### src/rtl/uart_tx_fifo.sv
// Memory-mapped UART transmitter: a DEPTH-entry byte FIFO feeding an 8N1 serialiser.
// TXDATA at offset 0x0 and STATUS at offset 0x4, with a registered read port.
module uart_tx_fifo #(
    parameter int WAIT_DIV = 868,
    parameter int DEPTH    = 8
) (
    input  logic        clk,
    input  logic        rst,
    input  logic        sel,
    input  logic [31:0] addr,
    input  logic        wen,
    input  logic [31:0] wdata,
    output logic [31:0] rdata,
    output logic        uart_out
);
    localparam int AW = $clog2(DEPTH);
    localparam int CW = (WAIT_DIV > 1) ? $clog2(WAIT_DIV) : 1;
    localparam logic [CW-1:0] BAUD_LAST = CW'(WAIT_DIV - 1);
    localparam logic [AW:0]   FULL_CNT  = (AW+1)'(DEPTH);

    typedef enum logic [1:0] {IDLE, START, DATA, STOP} state_t;

    state_t        state;
    logic [7:0]    mem [DEPTH];
    logic [AW-1:0] wr_ptr, rd_ptr;
    logic [AW:0]   count;
    logic          overflow;
    logic [7:0]    shift_reg;
    logic [CW-1:0] baud;
    logic [2:0]    bit_idx;

    logic push_req, push_ok, pop, ovf_clr, baud_done;
    logic full, empty, busy;
    logic [31:0] status;
    logic unused_bits;

    assign push_req  = sel && wen && !addr[2];
    assign ovf_clr   = sel && wen && addr[2] && wdata[3];
    assign pop       = (state == IDLE) && (count != '0);
    // A full FIFO still takes a push when the serialiser frees a slot this cycle.
    assign push_ok   = push_req && ((count != FULL_CNT) || pop);
    assign baud_done = (baud == BAUD_LAST);

    assign full   = (count == FULL_CNT);
    assign empty  = (count == '0);
    assign busy   = (state != IDLE);
    assign status = {23'b0, 5'(count), overflow, busy, empty, full};

    assign unused_bits = ^{addr[31:3], addr[1:0], wdata[31:8]};

    always_ff @(posedge clk) begin
        if (push_ok) mem[wr_ptr] <= wdata[7:0];
    end

    always_ff @(posedge clk) begin
        if (rst) begin
            wr_ptr   <= '0;
            rd_ptr   <= '0;
            count    <= '0;
            overflow <= 1'b0;
        end else begin
            if (push_ok) wr_ptr <= wr_ptr + 1'b1;
            if (pop)     rd_ptr <= rd_ptr + 1'b1;
            case ({push_ok, pop})
                2'b10:   count <= count + 1'b1;
                2'b01:   count <= count - 1'b1;
                default: ;
            endcase
            // A dropped push outranks a concurrent clear.
            if (push_req && !push_ok) overflow <= 1'b1;
            else if (ovf_clr)         overflow <= 1'b0;
        end
    end

    always_ff @(posedge clk) begin
        if (rst) begin
            state     <= IDLE;
            uart_out  <= 1'b1;
            baud      <= '0;
            bit_idx   <= '0;
            shift_reg <= '0;
        end else begin
            case (state)
                IDLE: begin
                    uart_out <= 1'b1;
                    if (pop) begin
                        shift_reg <= mem[rd_ptr];
                        baud      <= '0;
                        uart_out  <= 1'b0;
                        state     <= START;
                    end
                end
                START: begin
                    if (baud_done) begin
                        baud     <= '0;
                        bit_idx  <= '0;
                        uart_out <= shift_reg[0];
                        state    <= DATA;
                    end else baud <= baud + 1'b1;
                end
                DATA: begin
                    if (baud_done) begin
                        baud      <= '0;
                        shift_reg <= {1'b0, shift_reg[7:1]};
                        bit_idx   <= bit_idx + 1'b1;
                        // Output is registered, so present the next bit as the shift happens.
                        if (bit_idx == 3'd7) begin
                            uart_out <= 1'b1;
                            state    <= STOP;
                        end else uart_out <= shift_reg[1];
                    end else baud <= baud + 1'b1;
                end
                STOP: begin
                    if (baud_done) begin
                        baud  <= '0;
                        state <= IDLE;
                    end else baud <= baud + 1'b1;
                end
                default: state <= IDLE;
            endcase
        end
    end

    always_ff @(posedge clk) begin
        if (rst) rdata <= '0;
        else     rdata <= (sel && addr[2]) ? status : '0;
    end
endmodule

### config.mk
export PLATFORM = ihp-sg13g2
export DESIGN_NAME = uart_tx_fifo
export DESIGN_NICKNAME = d
export VERILOG_FILES = /design/src/rtl/uart_tx_fifo.sv
export SDC_FILE = /design/constraint.sdc
export NUM_CORES = 1
export LEC_CHECK = 0
export ABC_AREA = 1
export BUFFER_PORTS_ARGS = -buffer_cell sg13g2_buf_2
export CORE_MARGIN = 22
export CORE_UTILIZATION = 61
export CTS_BUF_LIST = sg13g2_buf_16
export DETAILED_ROUTE_END_ITERATION = 10
export GPL_ROUTABILITY_DRIVEN = 0
export GPL_TIMING_DRIVEN = 0
export HOLD_SLACK_MARGIN = 0.08
export MAX_ROUTING_LAYER = Metal4
export PLACE_DENSITY = 0.95
export SLEW_MARGIN = 20
export SYNTH_ARGS = -nofsm -noshare
export SYNTH_HDL_FRONTEND = slang
export SYNTH_SLANG_ARGS = --single-unit
### constraint.sdc
create_clock -name clk -period 2.87 [get_ports clk]
set_clock_uncertainty 0.05 [all_clocks]
set_input_delay 0.4305 -clock clk [delete_from_list [all_inputs] [get_ports clk]]
set_output_delay 0.4305 -clock clk [all_outputs]
set_load 0.005 [all_outputs]
==> run summary, run 1 <==
outcome: complete, but fails checks
total track usage: 12.84%
# hold bufs at CTS: 0
primary flip-flop cell chosen by synthesis mapping: dfrbpq_1
Mapped Cells: 640
Lkg Pwr: 319.6 nW
die width: 171.1 µm
Routed WL: 19,480 µm
WS Path Type: reg2reg
Layout Area Growth over Synthesis: 21.20%
max layer used: Metal4
setup violators final: 0
antenna-violating nets left: 0
CP Cell Sequence: buf_8 > nor2_2 > inv_4 > nand3_1 > and2_1 > buf_8 > nand2_2 > nor2_1 > nand2_2 > buf_8 > buf_1 > o21ai_1
Fillers: 651
Fmax: 567.6 MHz
port bufs: 20
Final Non-Filler Cells: 834
distinct cell type count after synthesis: 28
Clock Pin Slew Worst Setup and Hold Paths: 0.03 ns
CTS buffer count: 17
min-delay src: baud[9]
max FFs per register: 64
most frequent CP cell: buf_8
vias in the first global route: 4,739
# Post-CTS Setup Buffers: 0
final worst path period need: 1.762 ns
Crit path arrival time: 1.79 ns
area of the multi-input gates: 3560 µm²
Data required, critical path: 2.89 ns
max incr delay on CP: 0.19 ns
Worst path slowest cell: nand2_2
Yosys reg bits: 110
FP Rows: 33
ratio of cells with drive above 1 in the final layout: 7.074%
ant diodes: 0
Final Hold Vio Count: 0
DRC viols: 0
Metal3 Wirelength: 7208 µm
YS warnings: 1
period utilization: 61.39%
die height: 171.1 µm
top flop regs: mem: 64 flops, baud: 10 flops
Detailed Place HPWL: 14,560 µm
Die Area: 29,270 µm²
CORE AREA: 15,810 µm²
grt total ovfl: 0
reg2reg start: state[1]
Post-Syn Area per Cell: 15.39 µm²
Metal2 WL: 10,350 µm
Slew Viols, Final: 0
Cells after DPL: 815
TritonCTS clock tree: built
H-tree Lvls: 4
starting density of the core: 62.32%
num ports: 101
vias: 4,874
clk buf depth: 2
largest net degree at the start of global routing: 17
area leader, netlist: dfrbpq_1
Max IR drop VDD: 0.007550 V
Worst-Skew Late Latency: 0.22 ns
Worst-Margin Slew: 0.3163 ns
area share of the largest cell type after synthesis: 54.71%
Synth Cell Area: 9850 µm²
Biggest register: mem
RSZ-0062 raised after global routing: false
DR WL Metal4: 1920 µm
first-pass GRT wire length: 31,000 µm
fin nets: 902
TNS Setup: 0 ns
top cells by count, synth: 117 x o21ai_1, 110 x dfrbpq_1, 99 x nand2_1
nature of the critical path endpoint: flop
CP bufs+invs: 5
TritonRoute pass-1 iters: 5
max-fanout violation count: 1
power per cell area: 394.8 nW/µm²
Rel. slew slack: 87.39%
Routed WL per cell: 23.35 µm
Post-CTS Resized: 0
Sequential cell area: 5389 µm²
failing checks: max-fanout violations
tap cells: 0
clock sinks: 110
CTS root buf: buf_16
final core occ: 75.53%
DRT iter0 DRCs: 413
worst hold path type: reg2reg
crit-path leading delay family: simple AND/OR/NAND/NOR gates
Reg-to-Reg End: mem[5][4]
count leader, synth: o21ai_1
CP max FO: 8
hold endpoint: baud[9]
Worst R2R Path Depth: 12
Hold Path Depth: 1
sequential area share after synthesis: 54.71%
maxcap violations: 0
DR vias/cell: 5.844
antenna violations before repair: 0
Synth area leaders: dfrbpq_1 55%, o21ai_1 11%, nand2_1 7.3%
CP startpoint kind: flop
setup slack, reg-to-reg: 1.11 ns
[cells by family after synthesis]
kind of cell	Yosys count	synth area share, %
xor gates and xnor gates	7	1.032
other	2	0.1474
buffers and inverters	122	9.007
DFF	110	54.71
AOI/OAI and AO/OA	180	16.98
and+or+nand+nor	219	18.13
[metal layers]
metal / up-vias / GRT usage, %
Metal5: - / -
Metal2: 2157 / 25.15
Metal4: 0 / 1.441
Metal3: 288 / 12.15
Metal1: 2429 / -
[worst max-delay path by stage]
stage                     startpoint         to  slack [ns]  cells after the start
after floorplan              addr[2]  mem[1][0]        1.45                      9
after global placement       addr[2]  mem[1][1]        1.21                     10
after detailed placement     addr[2]  mem[1][7]        0.97                     11
after CTS                   state[1]  mem[7][2]        1.13                     12
after global routing        state[1]  mem[1][7]        0.97                     12
final                       state[1]  mem[5][4]        1.11                     12
[layout make-up]
| class | count | share of cell area [%] |
|---|---|---|
| Timing Repair Buffer | 43 | 2.918 |
| Sequential cell | 110 | 45.14 |
| Buffer | 58 | 4.468 |
| Clock buffer | 17 | 6.459 |
| Clock inverter | 2 | 0.09119 |
| Multi-Input combinational cell | 406 | 29.82 |
| Inverter | 64 | 2.964 |
| Tie cell | 134 | 8.146 |
[worst reg2reg max path: stages (launching register included)]
cell	delay, ns
dfrbpq_1	0.18
buf_8	0.09
nor2_2	0.16
inv_4	0.08
nand3_1	0.07
and2_1	0.11
buf_8	0.09
nand2_2	0.06
nor2_1	0.14
nand2_2	0.19
buf_8	0.13
buf_1	0.15
o21ai_1	0.13
[cells in the final DEF, fill, tap and decap left out, types with 6 or more instances in the layout]
master / netlist / layout
buf_8: 6 / 6
nand2_1: 99 / 99
buf_16: 0 / 17
tiehi: 1 / 110
o21ai_1: 117 / 117
tielo: 1 / 24
buf_2: 4 / 24
a21o_1: 6 / 6
nor2_1: 34 / 34
xnor2_1: 7 / 7
nand2_2: 6 / 6
dfrbpq_1: 110 / 110
buf_1: 47 / 70
nand3_1: 23 / 23
inv_1: 63 / 65
nand2b_1: 16 / 16
nor2b_1: 10 / 10
nor3_1: 15 / 15
a21oi_1: 51 / 51
[power by group]
group,internal (mW),switching [mW],total [mW]
clock network,0.857,0.426,1.28
registers,2.35,0.0748,2.42
logic,0.344,0.664,1.01
total,3.55,1.17,4.71
[per-stage QoR]
step | power (mW) | hold WS, ns | area (µm²) | setup WS [ns]
finish | 4.714 | 0.2166 | 11940 | 1.108
global route | 4.892 | 0.2384 | 11940 | 0.9711
CTS | 4.698 | 0.2195 | 11940 | 1.127
detailed placement | 3.409 | 0.2117 | 11160 | 0.9665
global placement | 3.315 | 0.2074 | 10990 | 1.210
floorplan | 3.115 | 0.1961 | 10810 | 1.445
Power figures use the tool's default switching activity.
==> inputs of run 2 (changes only) <==
- CORE_UTILIZATION: 61 -> 51
- PLACE_DENSITY: 0.95 -> 0.86
- clock period: 2.87 -> 1.5 ns (I/O delays scaled with it)
==> run 2 against run 1 <==
The run still ends with max-fanout violations unresolved. Fmax up 24%. Global-route usage is 2.5 points lower. Sequential share of layout area is 0.75 points lower. Clock-buffer cell count unchanged.
==> run summary, run 2 (synthesized netlist as in run 1, its figures left out) <==
vias: 4,663
largest net degree at the start of global routing: 17
reg2reg start: state[1]
# hold bufs at CTS: 0
Worst-Skew Late Latency: 0.21 ns
Worst-Margin Slew: 0.2831 ns
maxcap violations: 0
TNS Setup: 0 ns
H-tree Lvls: 4
Metal2 WL: 10,110 µm
Slew Viols, Final: 0
worst setup path startpoint: state[1]
CP startpoint kind: flop
CORE AREA: 18,880 µm²
most frequent CP cell: buf_8
Data required, critical path: 1.53 ns
total track usage: 10.39%
Detailed Place HPWL: 13,510 µm
nature of the critical path endpoint: flop
Hold Path Depth: 2
Rel. slew slack: 88.71%
die width: 183.0 µm
most common cell after layout, fill and taps aside: o21ai_1
WS Path Type: reg2reg
Routed WL: 18,500 µm
min-delay src: rst
Reg-to-Reg End: mem[5][0]
commonest cells after routing, fill and taps aside: 117 x o21ai_1, 110 x tiehi, 109 x dfrbpq_1
ant diodes: 0
grt total ovfl: 0
top flop regs: mem: 64 flops, baud: 10 flops
Worst path slowest cell: dfrbpq_1
die height: 183.0 µm
fin nets: 916
antenna-violating nets left: 0
Crit path arrival time: 1.45 ns
CTS root buf: buf_16
Clock Pin Slew Worst Setup and Hold Paths: 0.03 ns
WHS: 0.2086 ns
Sequential cell area: 5391 µm²
antenna violations before repair: 0
vias in the first global route: 4,560
power per cell area: 747.4 nW/µm²
Max IR drop VDD: 0.01056 V
max incr delay on CP: 0.18 ns
Metal3 Wirelength: 7468 µm
DRT iter0 DRCs: 227
FP Rows: 36
TritonCTS clock tree: built
Layout Area Growth over Synthesis: 23.30%
outcome: complete, but fails checks
TritonRoute pass-1 iters: 4
starting density of the core: 52.18%
num ports: 101
clock sinks: 110
first-pass GRT wire length: 28,960 µm
Routed WL per cell: 21.82 µm
max FFs per register: 64
max-fanout violation count: 1
failing checks: max-fanout violations
Final Hold Vio Count: 0
clk buf depth: 2
Die Area: 33,480 µm²
DR WL Metal4: 924 µm
tap cells: 0
setup violators final: 0
port bufs: 20
DR vias/cell: 5.499
period utilization: 94.79%
Biggest register: mem
Fmax: 703.3 MHz
Lkg Pwr: 486.6 nW
CP Cell Sequence: buf_8 > nor2_2 > inv_4 > nand3_1 > and2_1 > buf_8 > nand2_2 > nor2_2 > nand2_2 > buf_8 > buf_1 > o21ai_1
setup slack, reg-to-reg: 0.08 ns
CTS buffer count: 17
Fillers: 957
area of the multi-input gates: 3582 µm²
final core occ: 64.34%
hold endpoint: bit_idx[2]
DRC viols: 0
CP max FO: 7
Worst R2R Path Depth: 12
ratio of cells with drive above 1 in the final layout: 10.26%
worst hold path type: in2reg
final worst path period need: 1.422 ns
run 2: cell count changes in the layout (fill, tap and decap cells not counted), moves of 2 or more:
cell / change
nand2_2: +3
buf_1: -6
inv_1: -2
buf_4: +5
buf_2: +14
inv_2: +2
nand2_1: -3
run 2: worst max-delay path, delay by kind of cell, from the launching register on:
family	cells	cell delay [ns]
compound gates	1	0.10
flops	1	0.18
simple gates	6	0.55
buf+inv	5	0.39
run 2: repair_timing:
| item | in CTS | in global routing |
|---|---|---|
| endpoints found under the setup margin | 63 | 63 |
| pin swaps | 5 | 7 |
| setup buffers | 5 | 12 |
| gates resized for setup | 9 | 23 |
run 2: metrics by stage:
stage	setup slack, ns	cell area, µm²	std cells	power [mW]
after floorplan	0.2058	10810	772	5.960
after global placement	-0.02637	10990	792	6.373
after detailed placement	-0.2161	11160	815	6.489
after CTS	0.002056	12000	839	8.975
after global routing	-0.01550	12150	848	9.436
final	0.07818	12150	848	9.078
run 2: metal layers:
metal   GRT usage, %  up-vias  part of all wire [%]
Metal1             -     2451                     -
Metal2         20.07     2039                    55
Metal3         10.93      173                    40
Metal4             0        0                   5.0
Metal5             -        -                     0
run 2: report_power, final:
part | internal [mW] | total, mW | switching, mW
clock network | 1.64 | 2.45 | 0.814
registers | 4.49 | 4.64 | 0.147
logic | 0.740 | 1.98 | 1.24
run 2: layout make-up:
type                            count  area share [%]
Buffer                             55           4.243
Tie cell                          134           8.007
Inverter                           64           2.943
Sequential cell                   110           44.38
Clock buffer                       17           6.349
Timing Repair Buffer               60           4.497
Multi-Input combinational cell    406           29.49
Clock inverter                      2         0.08963
run 2: worst max-delay path by stage:
| stage | to | depth (start not counted) |
|---|---|---|
| after global placement | mem[3][6] | 11 |
| after global routing | shift_reg[6] | 9 |
| final | mem[5][0] | 12 |
| after floorplan | mem[1][0] | 11 |
| after CTS | mem[0][7] | 10 |
| after detailed placement | mem[3][5] | 11 |
